**src/rtl/sprite_rom_arbiter.sv**
```systemverilog
// Round-robin arbiter sharing one synchronous sprite bitmap ROM between
// several pixel-fetch engines. Each cycle one requester is granted, its
// address is registered onto the ROM port, and a {valid, tag} pipeline
// matched to the ROM latency steers the returning data back to it.
module sprite_rom_arbiter #(
  parameter int unsigned N_REQ   = 4,
  parameter int unsigned ADDRW   = 10,
  parameter int unsigned DATAW   = 3,
  parameter int unsigned ROM_LAT = 1
) (
  input  logic                     clk,
  input  logic                     rst_n,
  input  logic                     line,
  input  logic [N_REQ-1:0]         req,
  input  logic [N_REQ*ADDRW-1:0]   req_addr,
  output logic [N_REQ-1:0]         gnt,
  output logic [ADDRW-1:0]         rom_addr,
  input  logic [DATAW-1:0]         rom_data,
  output logic [N_REQ-1:0]         rd_valid,
  output logic [DATAW-1:0]         rd_data,
  output logic [$clog2(N_REQ)-1:0] rd_tag
);

  localparam int unsigned PTRW = $clog2(N_REQ);
  localparam int unsigned LAST = ROM_LAT;

  logic [PTRW-1:0]  ptr_q,      ptr_d;
  logic [ADDRW-1:0] rom_addr_q, rom_addr_d;
  logic [ROM_LAT:0] vld_q,      vld_d;
  logic [PTRW-1:0]  tag_q [ROM_LAT+1];
  logic [PTRW-1:0]  tag_d [ROM_LAT+1];

  logic [N_REQ-1:0] gnt_c;
  logic [PTRW-1:0]  win_c;
  logic             any_gnt_c;

  // Round-robin search starting at ptr; first pending requester wins, none while in reset
  always_comb begin : p_arb
    int unsigned idx;
    gnt_c     = '0;
    win_c     = '0;
    any_gnt_c = 1'b0;
    idx       = 0;
    for (int unsigned off = 0; off < N_REQ; off++) begin
      idx = 32'(ptr_q) + off;
      if (idx >= N_REQ) begin
        idx = idx - N_REQ;
      end
      if (rst_n && !any_gnt_c && req[PTRW'(idx)]) begin
        any_gnt_c           = 1'b1;
        win_c               = PTRW'(idx);
        gnt_c[PTRW'(idx)]   = 1'b1;
      end
    end
  end

  // Next pointer and ROM address; a line pulse restarts the order at 0
  always_comb begin : p_next
    ptr_d      = ptr_q;
    rom_addr_d = rom_addr_q;
    for (int unsigned i = 0; i < N_REQ; i++) begin
      if (gnt_c[i]) begin
        rom_addr_d = req_addr[i*ADDRW +: ADDRW];
      end
    end
    if (line) begin
      ptr_d = '0;
    end else if (any_gnt_c) begin
      ptr_d = (win_c == PTRW'(N_REQ - 1)) ? '0 : win_c + PTRW'(1);
    end
  end

  // Tag pipeline shifts every cycle; stage 0 captures this cycle's grant
  always_comb begin : p_pipe
    vld_d    = {vld_q[ROM_LAT-1:0], any_gnt_c};
    tag_d[0] = win_c;
    for (int unsigned s = 1; s <= ROM_LAT; s++) begin
      tag_d[s] = tag_q[s-1];
    end
  end

  // State registers with synchronous active-low reset; reset discards in-flight reads
  always_ff @(posedge clk) begin : p_regs
    if (!rst_n) begin
      ptr_q      <= '0;
      rom_addr_q <= '0;
      vld_q      <= '0;
      for (int unsigned s = 0; s <= ROM_LAT; s++) begin
        tag_q[s] <= '0;
      end
    end else begin
      ptr_q      <= ptr_d;
      rom_addr_q <= rom_addr_d;
      vld_q      <= vld_d;
      for (int unsigned s = 0; s <= ROM_LAT; s++) begin
        tag_q[s] <= tag_d[s];
      end
    end
  end

  // Decode the last pipeline stage into a one-hot valid and an owner tag
  always_comb begin : p_out
    rd_valid = '0;
    rd_tag   = '0;
    if (vld_q[LAST]) begin
      rd_tag = tag_q[LAST];
      for (int unsigned i = 0; i < N_REQ; i++) begin
        if (tag_q[LAST] == PTRW'(i)) begin
          rd_valid[i] = 1'b1;
        end
      end
    end
  end

  assign gnt      = gnt_c;
  assign rom_addr = rom_addr_q;
  assign rd_data  = rom_data;

endmodule

```
**config.mk**
```make
export PLATFORM = asap7
export DESIGN_NAME = sprite_rom_arbiter
export DESIGN_NICKNAME = d
export VERILOG_FILES = /design/src/rtl/sprite_rom_arbiter.sv
export SDC_FILE = /design/constraint.sdc
export NUM_CORES = 1
export LEC_CHECK = 0
export BUFFER_PORTS_ARGS = -buffer_cell BUFx2_ASAP7_75t_R
export CORE_MARGIN = 1
export CORE_UTILIZATION = 50
export CORNER = TC
export DETAILED_ROUTE_END_ITERATION = 12
export PLACE_DENSITY = 0.78
export SYNTH_ARGS = -nofsm -noshare
export SYNTH_HDL_FRONTEND = slang
export SYNTH_SLANG_ARGS = --single-unit
```
**constraint.sdc**
```tcl
# times in ps, capacitances in fF
create_clock -name clk -period 470 [get_ports clk]
set_clock_uncertainty 15 [all_clocks]
set_input_delay 47 -clock clk [delete_from_list [all_inputs] [get_ports clk]]
set_output_delay 47 -clock clk [all_outputs]
set_load 2 [all_outputs]
```
* Word level (Yosys, flattened, before mapping)
Memory sizes are Yosys's and may differ from the RTL's.
Index checks and enable logic that the tools add are counted.
W data, S select, Z words.
** Storage, ports and cells
- Output and inout port bits :: 23
- Logic and storage cells :: 98
- Flip-flop bits (word level) :: 14
- Bits in writable memories :: 4
- Memories kept :: 1
** Memories
- tag_q :: words 2, width 2, read ports 2, clocked after memory_dff 0, write ports 2, line 30 : logic [PTRW-1:0] tag_q [ROM_LAT+1];
** Operators by class
- Muxes and demuxes :: 47
- Bitwise logic cells :: 6
- Reduce and logical (&&, ||, !) cells :: 17
- Add/subtract/negate cells :: 8
- Equal/unequal tests :: 4
- Magnitude comparators :: 12
** Operators with widths (number)
- $mux W10 :: 4
- $mux W2 :: 12
- $mux W4 :: 5
- $mux W1 :: 18
- $lt A2 B3 Y1 const B :: 4
- $or A4 B4 Y4 :: 3
- $logic_and A1 B1 Y1 :: 11
- $ge A3 B3 Y1 const B :: 3
- $bmux W1 S2 :: 4
- $demux W1 S2 :: 4
- $ge A2 B1 Y1 const B :: 4
- $sub A2 B1 Y2 const B :: 4
- $add A2 B2 Y3 const B :: 2
- $eq A2 B2 Y1 const B :: 3
- $reduce_bool A4 Y1 :: 1
- $add A2 B1 Y3 const B :: 1
- $ge A2 B3 Y1 const B :: 1
- $logic_not A1 Y1 :: 3
- $add A2 B1 Y2 const B :: 1
- $eq A2 B1 Y1 const B :: 1
- $logic_not A2 Y1 :: 1
- $or A1 B1 Y1 :: 2
- $reduce_or A2 Y1 :: 1
- $not A1 Y1 :: 1

* Depth between registers and ports, before layout
Gate-level depths: netlist of run 1.
- Depth in word-level cells :: 22
- Depth in mapped cells :: 11
- Depth with buffers taken out :: 8

* Least setup slack after synthesis of run 1
Ideal clock, no wire load.
- Path kind :: flip-flop to output port
- From :: register ptr_q[1]
- To :: output port gnt[3]
- Stages on the path, launching flop included :: 11
- Setup slack :: 99.2 ps
- Arrival time :: 308.8 ps
- Cell sequence :: DFFHQNx1 > BUFx6f > BUFx12f > NOR2x1 > AO21x1 > AOI211x1 > AO32x1 > AOI221x1 > NAND2x2 > BUFx6f > AND2x2
** Between the ends
- Longest elaborated chain between the ends :: 18
- Elaborated cells on any way between the ends :: 63
- Classes of those cells :: add/sub (7); order compare (12); mux (27); bitwise (3); reduce/logical (14)
** RTL lines
- start, declared :: line 27 : logic [PTRW-1:0] ptr_q, ptr_d;
- start signal, assigned :: line 92 : ptr_q <= ptr_d;
- parallel branches: the longest is 17 deep, another holds $add A2 B1 Y3
- $mux W4 (*) :: line 49 : if (rst_n && !any_gnt_c && req[PTRW'(idx)]) begin
- end, declared :: line 16 : output logic [N_REQ-1:0] gnt,
Mark *: on every way between the ends. The select of a mux whose other input is x is not followed.

* Worst setup path in the final report of run 1
- From :: register ptr_q[0]
- To :: output port gnt[2]
The elaborated chain is that of the path after synthesis.

==> reports/qor.csv, run 1 <==
stage;metric;value;unit
setup_path;cp_top_family;compound AO/OA/AOI/OAI gates;
yosys;synth.top_cells.by_area;DFFHQNx1 (24%), AND3x1 (12%), OA211x2 (9.4%);
worst_hold_path;worstHoldEndpoint;ptr_q[0]$_SDFFE_PP0P_;
detailed_routing;m3WireLength;227;um
detailed_routing;drt-m2-wl;190;um
power;power_density;7070;nW/um^2
setup_path;startpoint;ptr_q[0]$_SDFFE_PP0P_;
die;initial_utilization;51.7;%
setup_path;critical-path-slowest-cell;DFFHQNx2;
clock_network;cts.htree.levels;1;
sta;worst_pin_slew;109;ps
clock_network;clock_sinks;18;
setup_path;cpMostUsedCell;OA211x2;
yosys;synthFlopType;DFFHQNx1;
sta;fmax;2190;MHz
die;die_height;8.67;um
die;die-area;75.1;um^2
setup_path;crit_fanout;12;
worst_hold_path;hold_depth;3;
global_routing;grt_pass1_vias;1877;
yosys;seq_area_frac_synth;23.6;%
placement;gp_congestion;0.505;
final_layout;drive_above_1_share;53.6;%
detailed_routing;drt_wl_total;513;um
setup_path;crit_type;flop to output pin;
detailed_routing;drtAntennaViolNets;0;
yosys;synth_comb_area_leader;compound AO/OA/AOI/OAI gates;
run;cap_violations;0;
placement;io_buffers;66;
yosys;synthCells;190;
final_layout;areaGrowthSynthToFinish;24.6;%
sta;finalSetupViolCount;0;
clock_network;ctsHoldBuffers;0;
placement;placed_area;26.9;um^2
sta;slew_violations;0;
setup_path;r2r_cells;9;
final_layout;nNetsFinal;301;
setup_path;r2r_end;rom_addr[3]$_SDFFE_PN0P_;
detailed_routing;dr.pass1.iters;3;
clock_network;clk_pin_slew;31;ps
placement;hpwl;403;um
detailed_routing;wl_per_cell;1.72;um
setup_path;path_buf_inv;2;
setup_path;worstReg2RegStart;ptr_q[1]$_SDFFE_PP0P_;
die;die_w;8.67;um
yosys;syn_area;22.2;um^2
final_layout;regArea;5.28;um^2
die;rows;24;
setup_path;startpoint_type;flop;
clock_network;clk_latency;45;ps
detailed_routing;wl_m4;51;um
detailed_routing;routed_via_density;6.71;
yosys;syn-num-nets;240;
global_routing;grt_max_degree;22;
clock_network;cts_tree;built;
final_layout;fin_util;64.4;%
final_layout;diodes;0;
worst_hold_path;worstHoldStart;line;
status;status;completed;
yosys;synth_xor_area_share;0.721;%
sta;fin_crit;456;ps
die;io_pins;73;
detailed_routing;drc;0;
sta;rsz0062_at_grt;false;
setup_path;cp.arrival;394;ps
yosys;synth_simple_gate_area_share;23.7;%
global_routing;grt_pass1_wl;799;um
yosys;synth_fa_ha_area_share;0;%
sta;period_share;97.1;%
yosys;synth_top_area_share;23.6;%
sta;relSlewSlack;65.8;%
clock_network;clockRootBuffer;BUFx2;
setup_path;rrSetupSlack;50;ps
yosys;yosys.area.top_type;DFFHQNx1;
yosys;synthArstFlopShare;0;%
yosys;synth-compound-area-share;38.3;%
detailed_routing;route.vias.total;1999;
setup_path;critical-path-max-stage-delay;83;ps
sta;setup-tns-final;0;ps
power;ir_drop;1.31;mV
clock_network;cts_made_buffers;3;
yosys;ys_types;28;
power;p_leak;23.0;nW
yosys;syn_avg_cell_area;0.117;um^2
final_layout;fillers;250;
worst_hold_path;worst_hold_path_type;input pin to flop;
clock_network;clockBufferDepth;2;
setup_path;crit_chain;INVx2 -> OA211x2 -> OA211x2 -> AND3x1 -> OAI21x1 -> NAND2x2 -> AND2x2 -> BUFx2;
final_layout;multi_input_area;14.2;um^2
yosys;ys.warnings.count;1;
setup_path;worstSetupEndpointType;output pin;
yosys;synth-seq-cells;18;
final_layout;final_cell_area;27.7;um^2
detailed_routing;drtIter0Drc;94;
global_routing;grt.total_usage;7.98;%
die;core_area;43.0;um^2
global_routing;grt_overflow;0;
sta;hold_viol_final;0;
setup_path;crit_required;408;ps
-- sequential cells by signal, indices dropped and copies added, names as in the netlist --
name      flops
vld_q         2
ptr_q         2
rom_addr     10
tag_q         4
-- per-layer routing --
metal,global-route usage (%),vias to the layer above,part of all wire (%)
M7,0,-,0
M6,0,0,0
M5,4.69,0,8.4
M4,2.43,46,9.9
M3,14.1,133,44
M2,18.0,1001,37
M1,-,819,-
-- where the power goes --
group / leakage (nW) / total, mW / switching [mW] / internal [mW]
Clock: 0.341 / 0.0244 / 0.0140 / 0.0105
Sequential: 4.20 / 0.0677 / 0.00538 / 0.0623
Combinational: 18.4 / 0.104 / 0.0490 / 0.0547
Total: 23.0 / 0.196 / 0.0684 / 0.127
-- Yosys cell counts, types with 2 or more instances --
cell type,count
AO221x1,2
AOI221x1,2
AOI211x1,3
OA21x2,14
AO221x2,4
AND2x2,6
NAND2x2,2
AND3x1,30
INVx2,2
NOR2x1,6
NOR3x1,2
AO33x2,6
AND4x1,2
NAND2x1,6
AO21x1,19
BUFx4f,2
INVx1,22
BUFx6f,5
BUFx2,10
OA211x2,18
OR3x1,3
DFFHQNx1,18
-- worst register-to-register path, stage by stage, from the launching register on --
cell and delay, ps:
DFFHQNx2 87, INVx2 27, OA211x2 49, OR3x1 43, AO221x1 45, BUFx3 38, AND3x1 24, OA211x2 30
AO21x1 25, AO221x2 34
-- layout by cell type (no fill, tap or decap), types with 3 or more instances in the layout --
| cell | netlist | routed |
|---|---|---|
| BUFx3 | 0 | 7 |
| AND2x2 | 6 | 6 |
| AND3x1 | 30 | 30 |
| OR3x1 | 3 | 3 |
| INVx1 | 22 | 22 |
| OA21x2 | 14 | 14 |
| BUFx2 | 10 | 69 |
| AO221x2 | 4 | 4 |
| NAND2x1 | 6 | 6 |
| AOI211x1 | 3 | 3 |
| AO21x1 | 19 | 19 |
| OA211x2 | 18 | 18 |
| AO33x2 | 6 | 6 |
| DFFHQNx1 | 18 | 16 |
| NOR2x1 | 6 | 6 |
-- timing repair --
action                     CTS  global route
pin swaps                    0             1
resized for setup            2             0
gates cloned                 0             1
setup endpoints to repair    3             3
setup buffers                0             2
-- metrics by stage --
step	total power, mW	hold slack [ps]	std cells	setup slack [ps]
after global routing	0.203	5.12	298	0.0675
after CTS	0.195	5.98	295	1.63
final	0.196	5.96	298	13.9
after global placement	0.172	33.9	291	39.7
after detailed placement	0.172	34.7	291	36.1
after floorplan	0.154	33.2	190	99.2
-- logic make-up after synthesis --
family / Yosys count
flip-flops: 18
AND/OR/NAND/NOR: 57
XOR/XNOR: 1
AO/OA/AOI/OAI: 72
buffers and inverters: 42
-- worst max path at each step --
stage,endpoint,slack [ps],cells after the start
4_1_cts,gnt[3],2,8
3_3_place_gp,rom_addr[6]$_SDFFE_PN0P_,40,9
6_report,gnt[2],14,8
2_1_floorplan,gnt[3],99,10
3_5_place_dp,rom_addr[3]$_SDFFE_PN0P_,36,9
5_1_grt,gnt[2],0.07,8
-- final cells by class --
class | count | share of cell area (%)
clock buffers | 4 | 1.21
flip-flops and latches | 18 | 19.1
inverters | 24 | 3.89
repair buffers | 73 | 19.6
multi-input cells | 131 | 51.2
well taps | 48 | 5.05
(Power assumes the default switching activity.)
==> run 2, diff against run 1 <==
HOLD_SLACK_MARGIN = 6.0   (was unset)
==> reports/qor.csv, run 2 (synthesized netlist as in run 1, its figures left out) <==
stage;metric;value;unit
sta;setup-tns-final;0;ps
setup_path;worstReg2RegStart;ptr_q[1]$_SDFFE_PP0P_;
die;die_w;8.67;um
power;power_density;7060;nW/um^2
power;sw_frac_of_total;34.9;%
setup_path;startpoint;ptr_q[0]$_SDFFE_PP0P_;
final_layout;finalNonFillerCells;299;
setup_path;r2r_end;rom_addr[3]$_SDFFE_PN0P_;
sta;rsz0062_at_grt;false;
setup_path;critical-path-max-stage-delay;84;ps
detailed_routing;drc;0;
sta;fin_crit;456;ps
clock_network;clk_latency;45;ps
placement;gp_congestion;0.505;
setup_path;startpoint_type;flop;
setup_path;cp.arrival;394;ps
final_layout;final_common_cell;BUFx2;
detailed_routing;routed_via_density;6.73;
final_layout;drive_above_1_share;53.8;%
global_routing;grt_pass1_vias;1880;
final_layout;fillers;250;
power;switchingPower;0.0685;mW
final_layout;regArea;5.28;um^2
setup_path;worstSetupEndpointType;output pin;
die;die-area;75.1;um^2
clock_network;clockBufferDepth;2;
placement;dp_cells;291;
die;io_pins;73;
detailed_routing;dr.pass1.iters;3;
die;core_area;43.0;um^2
power;p_clk_share;12.4;%
detailed_routing;wl_per_cell;1.72;um
clock_network;cts_made_buffers;3;
setup_path;cp-endpoint;gnt[2];
final_layout;areaGrowthSynthToFinish;24.9;%
sta;fmax;2190;MHz
clock_network;clk_pin_slew;31;ps
power;p_leak;23.0;nW
setup_path;critical-path-slowest-cell;DFFHQNx2;
sta;finalSetupViolCount;0;
placement;hpwl;403;um
detailed_routing;route.vias.total;2012;
worst_hold_path;hold_depth;2;
power;ir_drop;1.31;mV
detailed_routing;drtIter0Drc;86;
global_routing;grt_max_degree;22;
clock_network;cts_tree;built;
setup_path;cpMostUsedCell;OA211x2;
global_routing;grt_pass1_wl;800;um
worst_hold_path;worst_hold_path_type;input pin to flop;
power;p_int;0.128;mW
sta;period_share;97.0;%
sta;worst_pin_slew;108;ps
sta;slew_violations;0;
power;p_seq_share;34.5;%
sta;relSlewSlack;66.1;%
setup_path;crit_fanout;12;
setup_path;crit_required;408;ps
setup_path;crit_chain;INVx2 -> OA211x2 -> OA211x2 -> AND3x1 -> OAI21x1 -> NAND2x2 -> AND2x2 -> BUFx2;
final_layout;final_cell_mix;BUFx2 (70), AND3x1 (30), INVx1 (22);
die;rows;24;
final_layout;nNetsFinal;302;
die;die_height;8.67;um
final_layout;multi_input_area;14.2;um^2
detailed_routing;drt_wl_total;515;um
final_layout;largest_reg_flops;10;
setup_path;crit_type;flop to output pin;
status;status;completed;
final_layout;diodes;0;
clock_network;clock_sinks;18;
setup_path;r2r_cells;9;
sta;hold_viol_final;0;
run;cap_violations;0;
power;p_comb_share;53.0;%
detailed_routing;drtAntennaViolNets;0;
global_routing;grt.total_usage;7.99;%
clock_network;clockRootBuffer;BUFx2;
sta;fin_worst_hold_slack;9.99;ps
global_routing;grt_overflow;0;
setup_path;rrSetupSlack;52;ps
die;initial_utilization;51.7;%
clock_network;cts.htree.levels;1;
placement;io_buffers;66;
worst_hold_path;worstHoldStart;req_addr[25];
-- run 2: cell types whose count changed in the layout (fill, tap and decap cells not counted) --
cell	delta
BUFx2	+1
-- run 2: power groups by stage --
stage / sequential, mW / combinational, mW / clock (mW)
floorplan: 0.0677 / 0.0860 / 0
global route: 0.0681 / 0.109 / 0.0259
CTS: 0.0678 / 0.103 / 0.0246
global placement: 0.0696 / 0.102 / 0
detailed placement: 0.0697 / 0.103 / 0
finish: 0.0677 / 0.104 / 0.0244
-- run 2: critical path: cells and delay by family (launching register included) --
family	cells	cell delay, ps
flip-flops	1	84
buffers and inverters	2	47
AO/OA/AOI/OAI	3	132
AND/OR/NAND/NOR	3	82
-- run 2: timing repair --
action / CTS / global route
setup buffers: 0 / 2
cloned: 0 / 1
endpoints found under the hold margin: 1 / 0
endpoints found under the setup margin: 3 / 3
hold buffers: 1 / 0
pin swaps: 0 / 1
resized for setup: 2 / 0
-- run 2: layer usage --
| layer | wire length, um | part of all wire (%) | global-route usage, % |
|---|---|---|---|
| M6 | 0 | 0 | 0 |
| M3 | 227 | 44 | 14.1 |
| M4 | 51 | 9.9 | 2.43 |
| M7 | 0 | 0 | 0 |
| M2 | 193 | 37 | 18.1 |
| M5 | 42 | 8.2 | 4.69 |
-- run 2: area by class of cell --
type / instances / share of cell area [%]
clock buffers: 4 / 1.21
repair buffers: 74 / 19.8
inverters: 24 / 3.88
well taps: 48 / 5.04
flip-flops and latches: 18 / 19.0
multi-input cells: 131 / 51.1
-- run 2: how the worst min path moves through the flow --
| stage | end |
|---|---|
| finish | rom_addr[5]$_SDFFE_PN0P_ |
| global route | rom_addr[5]$_SDFFE_PN0P_ |
| detailed placement | tag_q[0][2]$_SDFF_PN0_ |
| CTS | rom_addr[5]$_SDFFE_PN0P_ |
| floorplan | tag_q[0][2]$_SDFF_PN0_ |
| global placement | tag_q[0][3]$_SDFF_PN0_ |
-- run 2: per-stage QoR --
stage	cell area [um^2]	total power [mW]	setup WS, ps	util, %
after CTS	27.4	0.195	1.63	63.6
after global routing	27.8	0.203	0.0675	64.5
after floorplan	22.2	0.154	99.2	-
final	27.8	0.196	13.9	64.5
after detailed placement	26.9	0.172	36.1	62.6
after global placement	26.9	0.172	39.7	62.6
==> run 3, diff against run 2 <==
CORE_MARGIN = unset   (was 1)
CORE_UTILIZATION = 25   (was 50)
PLACE_DENSITY = 0.44   (was 0.78)
==> reports/qor.csv, run 3 (synthesized netlist as in run 1, its figures left out) <==
stage;metric;value;unit
sta;finalSetupViolCount;0;
power;sw_frac_of_total;35.4;%
die;die_w;11.4;um
sta;setup-tns-final;0;ps
final_layout;final_cell_area;28.7;um^2
global_routing;grt.total_usage;5.75;%
die;die_height;11.4;um
die;die-area;131;um^2
run;cap_violations;0;
setup_path;worstSetupEndpointType;output pin;
power;switchingPower;0.0712;mW
final_layout;largest_reg_flops;10;
setup_path;rrSetupSlack;64;ps
global_routing;grt_overflow;0;
detailed_routing;dr.pass1.iters;4;
sta;rsz0062_at_grt;false;
final_layout;final_common_cell;BUFx2;
power;p_comb_share;54.1;%
sta;worst_pin_slew;115;ps
power;power_density;7010;nW/um^2
clock_network;clk_pin_slew;35;ps
final_layout;areaGrowthSynthToFinish;29.0;%
die;rows;34;
power;p_int;0.130;mW
setup_path;cp.arrival;391;ps
sta;relSlewSlack;64.2;%
setup_path;r2r_cells;8;
detailed_routing;wl_m4;59;um
setup_path;crit_required;408;ps
die;core_area;86.3;um^2
worst_hold_path;hold_depth;2;
sta;fmax;2210;MHz
detailed_routing;m3WireLength;284;um
status;status;completed;
setup_path;startpoint_type;flop;
die;io_pins;73;
worst_hold_path;worst_hold_path_type;input pin to flop;
sta;slew_violations;0;
clock_network;cts.htree.levels;1;
final_layout;diodes;0;
setup_path;r2r_end;rom_addr[4]$_SDFFE_PN0P_;
final_layout;final_cell_mix;BUFx2 (72), AND3x1 (30), INVx1 (22);
setup_path;worstReg2RegStart;ptr_q[0]$_SDFFE_PP0P_;
sta;period_share;96.3;%
setup_path;crit_fanout;11;
detailed_routing;drt-m2-wl;259;um
clock_network;cts_tree;built;
placement;gp_congestion;0.528;
detailed_routing;drtIter0Drc;69;
power;p_seq_share;33.1;%
clock_network;cts_made_buffers;3;
placement;hpwl;505;um
detailed_routing;routed_via_density;6.48;
power;p_clk_share;12.8;%
global_routing;grt_pass1_wl;972;um
clock_network;clock_sinks;18;
sta;hold_viol_final;0;
final_layout;drive_above_1_share;54.7;%
global_routing;grt_pass1_vias;1950;
worst_hold_path;worstHoldEndpoint;rom_addr[2]$_SDFFE_PN0P_;
global_routing;grt_max_degree;15;
detailed_routing;drtAntennaViolNets;0;
power;p_leak;23.9;nW
detailed_routing;route.vias.total;2101;
power;ir_drop;1.17;mV
detailed_routing;drt_wl_total;645;um
setup_path;crit_type;flop to output pin;
final_layout;nNetsFinal;307;
clock_network;clk_latency;46;ps
placement;io_buffers;66;
die;initial_utilization;25.8;%
sta;fin_crit;453;ps
clock_network;clockBufferDepth;2;
worst_hold_path;worstHoldStart;req_addr[22];
detailed_routing;drc;0;
clock_network;clockRootBuffer;BUFx2;
detailed_routing;wl_per_cell;1.99;um
placement;placed_area;27.7;um^2
-- run 3: critical path: stages, from the launching register on --
cell and delay [ps]:
DFFHQNx2 81, BUFx2 34, OA21x2 31, OA211x2 49, AO32x1 36, AOI221x1 28, BUFx3 35, AND3x1 27
BUFx2 21
-- run 3: power groups by stage --
stage                     Combinational (mW)  Sequential [mW]  Clock [mW]
after floorplan                       0.0860           0.0677           0
final                                  0.109           0.0666      0.0257
after CTS                              0.106           0.0676      0.0264
after global placement                 0.106           0.0694           0
after global routing                   0.114           0.0670      0.0276
after detailed placement               0.106           0.0696           0
-- run 3: layer usage --
metal	share of wire, %	track usage (%)	vias up
M1	-	-	828
M2	40	13.1	1092
M3	44	10.7	137
M4	9.1	1.68	42
M5	6.4	2.61	2
M6	0	0.0477	0
M7	0	0	-
-- run 3: repair_timing --
action | CTS | global route
setup endpoints to repair | 3 | 3
pin swaps | 1 | 0
setup buffers | 1 | 4
hold buffers | 1 | 1
hold endpoints to repair | 1 | 1
resized for setup | 2 | 0
-- run 3: how the worst max path moves through the flow --
stage	start	endpoint	slack (ps)	cells past startpoint
global route	ptr_q[0]$_SDFFE_PP0P_	gnt[2]	3	8
finish	ptr_q[0]$_SDFFE_PP0P_	gnt[1]	17	8
global placement	ptr_q[0]$_SDFFE_PP0P_	rom_addr[1]$_SDFFE_PN0P_	30	9
floorplan	ptr_q[1]$_SDFFE_PP0P_	gnt[3]	99	10
detailed placement	rst_n	rom_addr[1]$_SDFFE_PN0P_	34	9
CTS	ptr_q[0]$_SDFFE_PP0P_	gnt[2]	11	8
-- run 3: final cells by class --
cell class	count	area, um^2
Clock buffer	4	0.335
Fill cell	479	57.6
Sequential cell	18	5.28
Multi-Input combinational cell	130	14.0
Tap cell	68	1.98
Timing Repair Buffer	80	6.05
Inverter	24	1.08
-- run 3: through the flow --
stage,cells,utilization (%),total power [mW],hold slack (ps),worst slack (ps)
after floorplan,190,-,0.154,33.2,99.2
after global placement,313,32.1,0.175,34.2,30.2
after detailed placement,313,32.1,0.175,34.1,33.6
after CTS,319,32.7,0.200,6.07,10.9
after global routing,324,33.2,0.209,8.78,2.98
final,324,33.2,0.201,11.4,17.3
